[src/rtl/bus_pkg.sv]
// Shared types and constants for the device bus arbiter.
// Imported by the arbiter and its round-robin picker.
package bus_pkg;

  typedef enum logic [1:0] {
    IDLE,
    POP,
    ROUTE
  } arb_state_t;

  localparam int HDR_W = 8;
  localparam logic [HDR_W-1:0] BROADCAST = 8'hFF;

endpackage

[src/rtl/rr_picker.sv]
// Combinational round-robin selector.
// Searches from last+1 upward, wrapping at N.
module rr_picker #(
  parameter int N  = 4,
  parameter int IW = $clog2(N)
) (
  input  logic [N-1:0]  req,
  input  logic [IW-1:0] last,
  output logic          any,
  output logic [IW-1:0] winner
);

  logic [IW-1:0] idx;

  always_comb begin
    any    = 1'b0;
    winner = '0;
    idx    = '0;
    for (int k = 1; k <= N; k++) begin
      idx = IW'((int'(last) + k) % N);
      if (!any && req[idx]) begin
        any    = 1'b1;
        winner = idx;
      end
    end
  end

endmodule

[src/rtl/bus_rr_arbiter.sv]
// Round-robin arbiter and packet router for the shared device bus.
// Grants one source, pops one word, pushes it to its destination(s).
module bus_rr_arbiter
  import bus_pkg::*;
#(
  parameter int               devices   = 4,
  parameter int               width     = 16,
  parameter logic [HDR_W-1:0] broadcast = BROADCAST
) (
  input  logic                               clk,
  input  logic                               rst_n,
  input  logic [devices-1:0]                 pndng,
  input  logic [devices-1:0][width-1:0]      D_pop,
  output logic [devices-1:0]                 pop,
  output logic [devices-1:0]                 push,
  output logic [width-1:0]                   D_push,
  output logic [$clog2(devices)-1:0]         grant_id,
  output logic                               busy,
  output logic                               drop
);

  localparam int IW = $clog2(devices);

  arb_state_t state, nxt_state;

  logic [IW-1:0]      last, nxt_last;
  logic [IW-1:0]      nxt_gid;
  logic [devices-1:0] nxt_pop, nxt_push;
  logic               nxt_drop;
  logic [width-1:0]   pkt, nxt_pkt;
  logic [width-1:0]   word;
  logic [HDR_W-1:0]   dst;
  logic               is_bc, is_uni;
  logic               any;
  logic [IW-1:0]      winner;

  rr_picker #(
    .N  (devices),
    .IW (IW)
  ) u_pick (
    .req    (pndng),
    .last   (last),
    .any    (any),
    .winner (winner)
  );

  assign word   = D_pop[grant_id];
  assign dst    = word[width-1 -: HDR_W];
  assign is_bc  = (dst == broadcast);
  assign is_uni = !is_bc
               && (int'(dst) < devices)
               && (int'(dst) != int'(grant_id));
  assign D_push = pkt;

  // Route decision is made from the head word while popping,
  // so push/drop come straight out of flops during ROUTE.
  always_comb begin
    nxt_state = state;
    nxt_last  = last;
    nxt_gid   = grant_id;
    nxt_pop   = '0;
    nxt_push  = '0;
    nxt_drop  = 1'b0;
    nxt_pkt   = pkt;
    unique case (state)
      IDLE: begin
        if (any) begin
          nxt_state       = POP;
          nxt_gid         = winner;
          nxt_pop[winner] = 1'b1;
        end
      end
      POP: begin
        nxt_state = ROUTE;
        nxt_pkt   = word;
        nxt_last  = grant_id;
        unique case (1'b1)
          is_bc: begin
            nxt_push           = '1;
            nxt_push[grant_id] = 1'b0;
          end
          is_uni: nxt_push[dst[IW-1:0]] = 1'b1;
          default: nxt_drop = 1'b1;
        endcase
      end
      ROUTE:   nxt_state = IDLE;
      default: nxt_state = IDLE;
    endcase
  end

  always_ff @(posedge clk or negedge rst_n) begin
    if (!rst_n) begin
      state    <= IDLE;
      last     <= IW'(devices - 1);
      grant_id <= '0;
      pop      <= '0;
      push     <= '0;
      drop     <= 1'b0;
      pkt      <= '0;
      busy     <= 1'b0;
    end else begin
      state    <= nxt_state;
      last     <= nxt_last;
      grant_id <= nxt_gid;
      pop      <= nxt_pop;
      push     <= nxt_push;
      drop     <= nxt_drop;
      pkt      <= nxt_pkt;
      busy     <= (nxt_state != IDLE);
    end
  end

endmodule

[config.mk]
export PLATFORM = asap7
export DESIGN_NAME = bus_rr_arbiter
export DESIGN_NICKNAME = d
export VERILOG_FILES = /design/src/rtl/bus_pkg.sv /design/src/rtl/rr_picker.sv /design/src/rtl/bus_rr_arbiter.sv
export SDC_FILE = /design/constraint.sdc
export NUM_CORES = 1
export LEC_CHECK = 0
export BUFFER_PORTS_ARGS = -buffer_cell BUFx2_ASAP7_75t_R
export CORE_MARGIN = 1.5
export CORE_UTILIZATION = 50
export CORNER = TC
export CTS_CLUSTER_SIZE = 25
export DETAILED_ROUTE_END_ITERATION = 12
export PLACE_DENSITY_LB_ADDON = 0.3
export SYNTH_ARGS = -nofsm -noshare
export SYNTH_HDL_FRONTEND = slang
export SYNTH_SLANG_ARGS = --single-unit
[constraint.sdc]
# times in ps, capacitances in fF
create_clock -name clk -period 500 [get_ports clk]
set_clock_uncertainty 20 [all_clocks]
set_input_delay 25 -clock clk [delete_from_list [all_inputs] [get_ports clk]]
set_output_delay 25 -clock clk [all_outputs]
set_load 5 [all_outputs]
# Word level (Yosys, flattened, before mapping)

Index checks and enable logic that the tools add are counted.

Logic and storage cells: 75
Input port bits: 70
Bits in registers: 32

Add/subtract/negate cells: 4
Reduce and logical (&&, ||, !) cells: 16
Equal/unequal tests: 3
Bitwise operators: 1
Multiplexer cells: 32
$lt $le $gt $ge: 11

Operator list:

| operator                                                               | count |
|---|---|
| 16-bit binary-select mux with 2-bit select                             | 1 |
| 2-bit by 3-bit < comparator with 1-bit output (second input constant)  | 7 |
| 16-bit two-way mux                                                     | 1 |
| 1-bit two-way mux                                                      | 13 |
| 4-bit two-way mux                                                      | 3 |
| 2-bit two-way mux                                                      | 5 |
| 1-bit binary-select mux with 2-bit select                              | 4 |
| 8-bit equality test (second input constant)                            | 1 |
| 1-bit logical AND                                                      | 8 |
| 8-bit by 3-bit < comparator with 1-bit output (second input constant)  | 1 |
| 8-bit by 3-bit != test with 1-bit output                               | 1 |
| 4-bit case mux with 2 select lines                                     | 1 |
| 1-bit demux with 2-bit select                                          | 3 |
| 2-bit by 1-bit >= comparator with 1-bit output (second input constant) | 3 |
| 2-bit by 1-bit adder with 2-bit output (second input constant)         | 2 |
| 2-bit adder (second input constant)                                    | 2 |
| 1-bit logical NOT                                                      | 4 |
| 4-bit inverter                                                         | 1 |
| 2-bit case mux with 2 select lines                                     | 1 |
| 2-bit by 1-bit equality test with 1-bit output (second input constant) | 1 |
| 2-bit logical NOT                                                      | 1 |
| 2-bit AND reduction                                                    | 1 |
| 2-bit nonzero test                                                     | 1 |
| 2-bit OR reduction                                                     | 1 |

# Longest topological paths before layout

Gate-level depths: netlist (run 1).

Word-level depth: 19
Depth in mapped cells: 7

# By module

Synthesis (run 1) repeated with hierarchy kept, for this count alone.

Cell total of the unflattened synthesis: 263
Area total of the unflattened synthesis: 32.572 um^2

By module, submodules not included:

| module         | area each (um^2) | times used | cells each | seq. area each (um^2) |
|---|---|---|---|---|
| bus_rr_arbiter | 31.274           | 1          | 247        | 12.131 |
| rr_picker      | 1.298            | 1          | 16         | 0.000 |

# Worst setup path after synthesis (run 1)

Ideal clock, no wire load.

Path type: register to register
From: reg grant_id[0]
To: reg push[0]
Stages on the path, launching flop included: 7
Clock period less this slack: 320.4 ps
Data required time: 451.4 ps
Setup time: 28.6 ps
Arrival time: 271.7 ps
Slack: 179.6 ps
Buffers on the path: 1
Cell sequence: DFFASRHQNx1 > INVx2 > BUFx3 > AOI211x1 > OR4x1 > OR4x2 > OAI22x1

Cells in the longest elaborated chain, start to end: 8

RTL lines:

| what                                                                                              | RTL line                                   | text |
|---|---|---|
| start: declaration                                                                                | bus_rr_arbiter.sv:17                       | `output logic [$clog2(devices)-1:0] grant_id,` |
| start signal: assignment                                                                          | bus_rr_arbiter.sv:104                      | `grant_id <= nxt_gid;` |
| 16-bit binary-select mux with 2-bit select                                                        | bus_rr_arbiter.sv:47                       | `assign word = D_pop[grant_id];` |
| 16-bit two-way mux (implied by the code)                                                          | bus_rr_arbiter.sv:47                       |  |
| 2-bit by 3-bit < comparator with 1-bit output (implied by the code), or another cell as far along | bus_rr_arbiter.sv:82                       | `is_uni: nxt_push[dst[IW-1:0]] = 1'b1;` |
| 1-bit logical AND (implied by the code) or 1-bit logical NOT (tied branches)                      | bus_rr_arbiter.sv:82, bus_rr_arbiter.sv:50 |  |
| 1-bit two-way mux (implied by the code) or 1-bit logical AND (tied branches)                      | bus_rr_arbiter.sv:82, bus_rr_arbiter.sv:51 |  |
| 1-bit demux with 2-bit select or 1-bit logical AND (tied branches)                                | bus_rr_arbiter.sv:82, bus_rr_arbiter.sv:52 |  |
| 4-bit case mux with 2 select lines *                                                              | bus_rr_arbiter.sv:77                       | `unique case (1'b1)` |
| 4-bit two-way mux *                                                                               | bus_rr_arbiter.sv:65                       | `unique case (state)` |
| named net nxt_push[0]                                                                             | bus_rr_arbiter.sv:28                       | `logic [devices-1:0] nxt_pop, nxt_push;` |
| end signal: assignment                                                                            | bus_rr_arbiter.sv:106                      | `push <= nxt_push;` |
| end: declaration                                                                                  | bus_rr_arbiter.sv:15                       | `output logic [devices-1:0] push,` |

Mark *: on every way through the listed nets, which the timed path passes. The rest lies on a longest branch. The select of a mux whose other input is x is not followed.
A chain may end at the register's enable or synchronous reset.

# Worst setup path after layout (run 1)

From: reg grant_id[1]
To: reg push[1]

Same word-level chain as after synthesis.

==> impl_metrics.yaml, run 1 <==
placement:
  gp_congestion: 0.519
  port_buffers: 97
  dp.final_hpwl_um: 590
setup_path:
  rr_worst_depth: 6
  critical_path_class: "reg2reg"
  crit_path_end_kind: "flip-flop"
  rrSetupSlack_ps: 135
  rr_startpoint: "grant_id[1]$_DFFE_PN0P_"
  start_kind: "flip-flop"
  r2r-end: "push[1]$_DFF_PN0_"
  worstPathMaxFanout: 24
  worstPathRequired_ps: 509
  arrival_ps: 374
clocking:
  cts.sinks: 32
  cts_buffers: 5
  clock_latency_ps: 50
  clock_path_buffers: 2
  clk_pin_slew_ps: 30
  htreeDepth: 2
  cts_resized: 0
  cts_tree: "built"
  root_buffer: "BUFx2"
global_routing:
  grt_pass1_wl_mm: 1.19
  grt_start_max_net_pins: 41
  use_m3: 0.139
  grt_util_all_layers: 0.0739
  gr-total-overflow: 0
  use_m4: 0.0345
  gr-usage-m2: 0.157
  grt_pass1_vias: 2641
  top_usage_layer: "M2"
synth:
  ys_warn_count: 1
  synth_seq_cells: 32
  synth_area_um2: 31.9
  synth.distinct_cells: 31
  synth.largest_area_cell: "DFFASRHQNx1"
  ys_async_sr_fraction: 1.00
  synth_flop_cell: "DFFASRHQNx1"
  yosysSeqAreaShare: 0.380
  syn_inst: 246
  synthTopCellsByArea: "DFFASRHQNx1 (38%), AND2x2 (7.9%), AO21x1 (7.7%), INVx1 (6.4%), OA211x2 (4.7%)"
  yosysTopAreaCellShare: 0.380
  synth_area_per_cell_um2: 0.130
sta:
  fin_crit_ps: 365
  rsz0062_at_grt: "no"
  finalCritPeriodShare: 0.730
  max_slew.worst_pin.slew_ps: 130
  setup_viol: 0
  maxSlewHeadroom: 0.595
  hold_slack_ps: 6.30
  fin_setup_tns_ps: 0
  drv_slew: 0
  clock.fmax_mhz: 2740
  hold_violations: 0
floorplanning:
  die_y_um: 11.0
  die_area_um2: 121
  start_util: 0.514
  core_area_um2: 62.2
  ios: 98
  rows: 29
  die_w_um: 11.0
route:
  vias: 2709
  wl_per_cell_um: 1.64
  drt_iter0_markers: 38
  drc_errors: 0
  wl_um: 733
  firstDrtPassIters: 4
  ant_nets: 0
  vias_per_cell: 6.06
power:
  clkPwrFrac: 0.080
  internal-power_w: 0.000301
  p_switching_w: 0.000243
  combPwrFrac: 0.683
  powerDensity_nw_per_um2: 12600
  vdd_drop_max_v: 0.00259
  p_sw_frac: 0.447
  p_leak_nw: 28.9
  seqPwrFrac: 0.236
layout:
  drive_gt1_frac: 0.491
  fillers: 348
  diodes: 0
  final_common_cell: "BUFx2"
  area_growth_pct: 35.1
  final_core_util: 0.694
  final_cell_mix: "BUFx2 (122), INVx1 (47), DFFASRHQNx1 (32), TIEHIx1 (32), AND2x2 (29)"
  final_nets: 459
min_path:
  min_to: "pop[1]$_DFF_PN0_"
  min_path_cells: 4
  min_from: "pndng[2]"
  hold_class: "in2reg"
status:
  status: "finished clean"
job:
  cap_violations: 0
==> layout make-up <==
| type | count | area (um2) | share of cell area |
|---|---|---|---|
| clock buffers | 7 | 0.642 | 0.0149 |
| well taps | 58 | 1.69 | 0.0392 |
| flip-flops and latches | 32 | 12.1 | 0.281 |
| multi-input cells | 150 | 16.4 | 0.380 |
| tie cells | 32 | 1.40 | 0.0325 |
| repair buffers | 119 | 8.72 | 0.202 |
| inverters | 49 | 2.17 | 0.0504 |
==> cells in the mapped netlist, types with 2 or more instances <==
cell type and instances:
AND2x2 29, AND3x1 7, AO211x2 4, AO21x1 28, AO221x1 3, AO222x2 7, AOI211x1 6, AOI21x1 2
BUFx2 9, BUFx3 3, BUFx6f 2, DFFASRHQNx1 32, INVx1 47, INVx2 2, NAND2x1 12, NAND3x1 2
NOR2x1 5, OA211x2 13, OA21x2 3, OAI22x1 5, OR2x2 5, OR3x1 5, OR4x1 7
==> per-layer routing <==
layer  vias up  wire length (um)
M1        1093                 -
M2        1375               265
M3         188               327
M4          53                84
M5           0                55
M6           0                 0
M7           -                 0
==> worst max-delay path, stage by stage (launching register included) <==
cell	delay [ps]
DFFASRHQNx1	59
BUFx3	36
INVx2	45
OA211x2	66
OR4x1	39
OR4x2	59
OAI22x1	16
==> cells by family (layout without fill, tap and decap cells) <==
| group | count (synthesis) | after routing | synth area share |
|---|---|---|---|
| AOI/OAI and AO/OA | 74 | 74 | 0.292 |
| buffers and inverters | 63 | 175 | 0.106 |
| DFF | 32 | 32 | 0.380 |
| other | 1 | 32 | 0.00137 |
| and+or+nand+nor | 76 | 76 | 0.221 |
==> worst max-delay path by stage <==
stage	slack [ps]	endpoint	from	cells past startpoint
global route	123	push[1]$_DFF_PN0_	grant_id[1]$_DFFE_PN0P_	6
detailed placement	137	push[2]$_DFF_PN0_	grant_id[1]$_DFFE_PN0P_	6
finish	135	push[1]$_DFF_PN0_	grant_id[1]$_DFFE_PN0P_	6
CTS	136	push[1]$_DFF_PN0_	grant_id[1]$_DFFE_PN0P_	6
floorplan	180	push[0]$_DFF_PN0_	grant_id[0]$_DFFE_PN0P_	6
global placement	143	push[2]$_DFF_PN0_	grant_id[1]$_DFFE_PN0P_	6
==> power groups by stage <==
stage	logic, W	clock network [W]	registers, W
floorplan	0.000307	0	0.000132
global placement	0.000360	0	0.000130
detailed placement	0.000363	0	0.000131
CTS	0.000373	0.0000440	0.000128
global route	0.000390	0.0000468	0.000130
finish	0.000371	0.0000437	0.000128
==> flip-flops by register name, indices dropped and copies added (netlist names) <==
| signal | flops |
|---|---|
| state | 2 |
| busy | 1 |
| D_push | 16 |
| pop | 4 |
| push | 4 |
| grant_id | 2 |
| last | 2 |
| drop | 1 |
==> through the flow <==
step / setup slack (ps) / power (W) / cell area (um2) / cells
final: 135 / 0.000544 / 43.1 / 447
after global routing: 123 / 0.000567 / 43.1 / 447
after CTS: 136 / 0.000545 / 43.0 / 445
after detailed placement: 137 / 0.000494 / 41.1 / 421
after global placement: 143 / 0.000491 / 41.1 / 421
after floorplan: 180 / 0.000439 / 33.3 / 277
==> repair_timing <==
item	CTS	global route
hold buffers	17	2
setup buffers	0	0
hold endpoints to repair	39	2
(Power assumes the default switching activity.)
==> run 2, diff against run 1 <==
- ABC_AREA: unset -> 1
- CORE_UTILIZATION: 50 -> 47
- clock period: 500 -> 315 ps (I/O delays scaled with it)
==> impl_metrics.yaml, run 2 <==
status:
  status: "finished clean"
global_routing:
  grt_pass1_vias: 2817
  grt_util_all_layers: 0.0765
  grt_pass1_wl_mm: 1.35
  grt_start_max_net_pins: 31
  gr-total-overflow: 0
sta:
  setup_viol: 0
  hold_slack_ps: 6.04
  setup_ws_ps: 6.51
  finalCritPeriodShare: 0.979
  drv_slew: 0
  maxSlewHeadroom: 0.551
  max_slew.worst_pin.slew_ps: 144
  rsz0062_at_grt: "yes"
  fin_crit_ps: 308
  clock.fmax_mhz: 3240
  hold_violations: 0
min_path:
  hold_class: "in2reg"
  min_from: "D_pop[45]"
  min_path_cells: 6
  min_to: "D_push[13]$_DFFE_PN0P_"
clocking:
  cts.sinks: 32
  root_buffer: "BUFx2"
  cts_buffers: 5
  clock_path_buffers: 2
  htreeDepth: 2
  cts_tree: "built"
  clk_pin_slew_ps: 32
  clock_latency_ps: 51
setup_path:
  start_kind: "flip-flop"
  rr_startpoint: "grant_id[0]$_DFFE_PN0P_"
  crit_path_end_kind: "flip-flop"
  critPathBufInv: 2
  cp_slowest_cell: "DFFASRHQNx1"
  crit_path_max_incr_delay_ps: 75
  crit_top_cell: "NAND2x1"
  crit_chain: "BUFx6f, BUFx3, NAND2x1, AOI21x1, NOR2x2, NOR2x1, AND2x4, NAND2x1, AND3x2"
  worstPathMaxFanout: 6
  worstPathRequired_ps: 329
  rrSetupSlack_ps: 7
  crit_start: "grant_id[0]$_DFFE_PN0P_"
  r2r-end: "drop$_DFF_PN0_"
  arrival_ps: 323
  critical_path_class: "reg2reg"
  crit_family: "simple AND/OR/NAND/NOR gates"
  rr_worst_depth: 9
job:
  cap_violations: 0
synth:
  ys_async_sr_fraction: 1.00
  synth_seq_cells: 32
  synth.largest_area_cell: "DFFASRHQNx1"
  syn_inst: 275
  ys_warn_count: 1
  yosysTopAreaCellShare: 0.336
  yosysSeqAreaShare: 0.336
  synth_flop_cell: "DFFASRHQNx1"
  synth_area_um2: 36.1
  synth.distinct_cells: 32
  synthTopCellsByArea: "DFFASRHQNx1 (34%), NAND2x1 (11%), AOI21x1 (6.1%), NOR2x1 (6.1%), AO22x1 (5.5%)"
  yosys-top-cells-count: "NAND2x1 (46), INVx1 (41), DFFASRHQNx1 (32)"
  yosysMostFrequentCell: "NAND2x1"
  synth_area_per_cell_um2: 0.131
layout:
  drive_gt1_frac: 0.464
  final_cells: 536
  largest_register_ffs: 16
  diodes: 0
  area_growth_pct: 44.2
  final_common_cell: "BUFx2"
  final_core_util: 0.689
  final_nets: 541
  fillers: 423
  final_cell_mix: "BUFx2 (136), NAND2x1 (44), INVx1 (41)"
  final_area_um2: 52.1
route:
  wl_um: 916
  drc_errors: 0
  vias: 3110
  vias_per_cell: 5.80
  ant_nets: 0
  drt_iter0_markers: 54
  firstDrtPassIters: 3
  wl_per_cell_um: 1.71
power:
  p_sw_frac: 0.489
  clkPwrFrac: 0.082
  vdd_drop_max_v: 0.00604
  powerDensity_nw_per_um2: 22300
  p_switching_w: 0.000568
  combPwrFrac: 0.745
  seqPwrFrac: 0.173
  p_leak_nw: 37.7
  internal-power_w: 0.000592
floorplanning:
  die_area_um2: 138
  ios: 98
  core_area_um2: 75.6
  rows: 32
  die_y_um: 11.8
  die_w_um: 11.8
  start_util: 0.478
placement:
  post_dp_cell_area_um2: 46.5
  dp.final_hpwl_um: 673
  pre_cts_ws_ps: 3.37
  port_buffers: 97
  dp_cells: 473
  gp_congestion: 0.509
==> run 2: changes by cell type in the layout (fill, tap and decap cells not counted), sizes merged, moves of 6 or more <==
| cell | delta |
|---|---|
| AO21 | -8 |
| AOI21 | +17 |
| OAI21 | +6 |
| OA21 | +6 |
| OA211 | -12 |
| NAND3 | +9 |
| OR4 | -8 |
| AND2 | -21 |
| BUF | +49 |
| NOR2 | +30 |
| AO222 | -7 |
| NAND2 | +37 |
| AO22 | +14 |
==> run 2: power by group through the flow <==
stage | logic [W] | registers, W | clock network [W]
CTS | 0.000797 | 0.000200 | 0.0000960
floorplan | 0.000643 | 0.000205 | 0
detailed placement | 0.000762 | 0.000204 | 0
global placement | 0.000755 | 0.000203 | 0
finish | 0.000864 | 0.000201 | 0.0000953
global route | 0.000902 | 0.000204 | 0.0000998
==> run 2: cells by family (layout without fill, tap and decap cells) <==
group | count (synthesis) | in the layout | synth area share
and+or+nand+nor | 111 | 111 | 0.324
AOI/OAI and AO/OA | 76 | 76 | 0.237
buffers and inverters | 54 | 220 | 0.0981
DFF | 32 | 32 | 0.336
other | 1 | 32 | 0.00121
xor gates and xnor gates | 1 | 1 | 0.00444
==> run 2: worst max-delay path by stage <==
| stage | end | slack (ps) | cells after the start |
|---|---|---|---|
| floorplan | drop$_DFF_PN0_ | 14 | 10 |
| global placement | push[1]$_DFF_PN0_ | 13 | 10 |
| detailed placement | push[3]$_DFF_PN0_ | 3 | 11 |
| CTS | drop$_DFF_PN0_ | 2 | 10 |
| global route | drop$_DFF_PN0_ | -0.8 | 7 |
| finish | drop$_DFF_PN0_ | 7 | 9 |
==> run 2: per-stage QoR <==
step                      total power [W]  TNS (ps)
after floorplan                  0.000848         0
after global placement           0.000958         0
after detailed placement         0.000966         0
after CTS                         0.00109         0
after global routing              0.00121    -0.846
final                             0.00116         0
==> run 2: tightest hold or removal path, stage by stage <==
cell and delay (ps):
BUFx2 15, NAND2x1 10, AOI21x1 11, NOR2x2 13, INVx2 9, AO21x1 21
==> run 2: timing repair <==
| item | 4_1_cts | 5_1_grt |
|---|---|---|
| hold buffers | 33 | 0 |
| resized for setup | 0 | 6 |
| endpoints found under the setup margin | 0 | 7 |
| hold endpoints to repair | 41 | 0 |
| setup buffers | 0 | 19 |
==> run 2: cell type report <==
type | instances | area [um2] | area share
Multi-Input combinational cell | 188 | 20.6 | 0.396
Timing Repair Buffer | 167 | 12.9 | 0.248
Sequential cell | 32 | 12.1 | 0.233
Inverter | 44 | 2.10 | 0.0403
Tap cell | 64 | 1.87 | 0.0359
Tie cell | 32 | 1.40 | 0.0269
Clock buffer | 8 | 0.948 | 0.0182
Timing Repair inverter | 1 | 0.0875 | 0.00168
==> run 2: routing by layer <==
layer  track usage  vias to the layer above  wire [um]
M4          0.0271                       36        101
M5          0.0270                        0         39
M7               0                        -          0
M3           0.145                      208        412
M1               -                     1241          -
M2           0.177                     1625        363
M6               0                        0          0
==> run 3, diff against run 2 <==
- SYNTH_HIERARCHICAL: unset -> 1
- SYNTH_MINIMUM_KEEP_SIZE: unset -> 0
==> impl_metrics.yaml, run 3 <==
setup_path:
  cp_slowest_cell: "DFFASRHQNx1"
  worstPathRequired_ps: 331
  worstPathMaxFanout: 7
  crit_top_cell: "NOR2x1"
  crit_path_end_kind: "flip-flop"
  crit_start: "last[0]$_DFFE_PN1P_"
  rr_worst_depth: 10
  start_kind: "flip-flop"
  crit_family: "simple AND/OR/NAND/NOR gates"
  rrSetupSlack_ps: 9
  crit_chain: "INVx2, BUFx6f, NOR2x1, NOR2x1, NAND2x1, NOR2x1, NAND3x1, OAI21x1, INVx1, AND3x1"
  rr_startpoint: "last[0]$_DFFE_PN1P_"
  critical_path_class: "reg2reg"
  r2r-end: "pop[1]$_DFF_PN0_"
  cp-endpoint: "pop[1]$_DFF_PN0_"
  critPathBufInv: 3
  crit_path_max_incr_delay_ps: 63
  arrival_ps: 322
  cp.depth: 10
floorplanning:
  die_area_um2: 142
  ios: 98
  die_y_um: 11.9
  rows: 32
  start_util: 0.486
  die_w_um: 11.9
  core_area_um2: 77.0
route:
  drt_iter0_markers: 65
  ant_nets: 0
  wl_um: 911
  firstDrtPassIters: 2
  drc_errors: 0
  wl_per_cell_um: 1.70
  vias: 3114
  vias_per_cell: 5.82
global_routing:
  gr-usage-m2: 0.168
  grt_start_max_net_pins: 31
  grt_util_all_layers: 0.0784
  use_m3: 0.156
  top_usage_layer: "M2"
  use_m4: 0.0224
  grt_pass1_vias: 3011
  gr-total-overflow: 0
  grt_pass1_wl_mm: 1.41
sta:
  drv_slew: 0
  max_slew.worst_pin.slew_ps: 129
  maxSlewHeadroom: 0.598
  clock.fmax_mhz: 3270
  finalCritPeriodShare: 0.972
  hold_slack_ps: 1.48
  rsz0062_at_grt: "yes"
  fin_crit_ps: 306
  setup_viol: 0
  hold_violations: 0
  fin_setup_tns_ps: 0
synth:
  synthTopCellsByArea: "DFFASRHQNx1 (32%), NAND2x1 (8.9%), AOI21x1 (6.5%), NOR2x1 (6.5%), AO21x1 (6.3%)"
  yosysMostFrequentCell: "INVx1"
  ys_warn_count: 33
  yosys-top-cells-count: "INVx1 (49), NAND2x1 (38), DFFASRHQNx1 (32)"
  yosysSeqAreaShare: 0.324
  yosysTopAreaCellShare: 0.324
  ys_async_sr_fraction: 1.00
  synth_area_per_cell_um2: 0.129
  syn_inst: 291
  synth_seq_cells: 32
  synth_flop_cell: "DFFASRHQNx1"
  synth.distinct_cells: 29
  synth.largest_area_cell: "DFFASRHQNx1"
  synth_area_um2: 37.4
placement:
  port_buffers: 97
  gp_congestion: 0.526
  dp.final_hpwl_um: 717
  dp_cells: 488
layout:
  drive_gt1_frac: 0.427
  fillers: 451
  final_cells: 535
  regArea_um2: 12.1
  area_growth_pct: 37.5
  final_nets: 540
  diodes: 0
  final_core_util: 0.669
  final_cell_mix: "BUFx2 (136), INVx1 (48), NAND2x1 (38)"
  multi_input_area_um2: 21.2
  largest_register_ffs: 16
  final_common_cell: "BUFx2"
power:
  vdd_drop_max_v: 0.00622
  internal-power_w: 0.000542
  clkPwrFrac: 0.069
  combPwrFrac: 0.750
  p_sw_frac: 0.509
  p_switching_w: 0.000563
  powerDensity_nw_per_um2: 21500
  p_leak_nw: 35.9
  seqPwrFrac: 0.181
clocking:
  htreeDepth: 2
  clock_path_buffers: 2
  cts_buffers: 5
  root_buffer: "BUFx2"
  cts_tree: "built"
  cts.sinks: 32
  clk_pin_slew_ps: 32
  clock_latency_ps: 52
job:
  cap_violations: 0
status:
  status: "finished clean"
min_path:
  hold_class: "in2reg"
[run 3: power by group through the flow]
stage	Clock [W]	Sequential, W	Combinational [W]
floorplan	0	0.000206	0.000656
global placement	0	0.000205	0.000766
detailed placement	0	0.000205	0.000774
CTS	0.0000768	0.000202	0.000807
global route	0.0000807	0.000203	0.000868
finish	0.0000763	0.000200	0.000828
[run 3: stage by stage]
step,setup WS [ps],cell area [um2],total power [W]
after floorplan,3.61,38.8,0.000862
after global placement,9.09,47.7,0.000971
after detailed placement,0.0172,47.7,0.000979
after CTS,4.69,50.8,0.00109
after global routing,-3.21,51.5,0.00115
final,8.97,51.5,0.00111
[run 3: area by class of cell]
class,count,area share
timing repair inverter,1,0.00113
tie,32,0.0272
clock inverter,1,0.00142
clock buffer,7,0.0125
tap,64,0.0363
sequential,32,0.236
timing repair buffer,152,0.228
multi-input combinational,194,0.412
inverter,52,0.0462
[run 3: worst min-delay path by stage]
stage / endpoint / cells past startpoint / from / slack (ps)
finish: D_push[12]$_DFFE_PN0P_ / 6 / D_pop[12] / 1
floorplan: last[0]$_DFFE_PN1P_ / 0 / rst_n / -31
global route: D_push[15]$_DFFE_PN0P_ / 6 / D_pop[15] / 0.3
global placement: D_push[15]$_DFFE_PN0P_ / 1 / rst_n / 25
CTS: D_push[12]$_DFFE_PN0P_ / 6 / D_pop[12] / 0.8
detailed placement: D_push[15]$_DFFE_PN0P_ / 1 / rst_n / 27
[run 3: per-layer routing]
| layer | routed length, um | vias up |
|---|---|---|
| M1 | - | 1247 |
| M2 | 323 | 1613 |
| M3 | 427 | 199 |
| M4 | 92 | 55 |
| M5 | 68 | 0 |
| M6 | 0 | 0 |
| M7 | 0 | - |
[run 3: worst register-to-register path: cells and delay by family (launching register included)]
kind	cells	stage delay (ps)
AO/OA/AOI/OAI	1	23
buffers and inverters	3	56
flip-flops	1	63
AND/OR/NAND/NOR	6	131
[run 3: kinds of logic (layout without fill, tap and decap cells)]
family | count (synthesis) | count (layout) | share of synthesized area
compound gates | 80 | 80 | 0.235
xor+xnor | 2 | 2 | 0.00935
buf+inv | 64 | 213 | 0.110
flops | 32 | 32 | 0.324
other cells | 1 | 32 | 0.00117
simple gates | 112 | 112 | 0.321
[run 3: what timing repair did]
action | 4_1_cts | 5_1_grt
endpoints found under the hold margin | 40 | 0
hold buffers | 33 | 0
pin swaps | 0 | 5
gates resized for setup | 1 | 4
endpoints found under the setup margin | 4 | 12
cloned | 0 | 2
setup buffers | 0 | 4
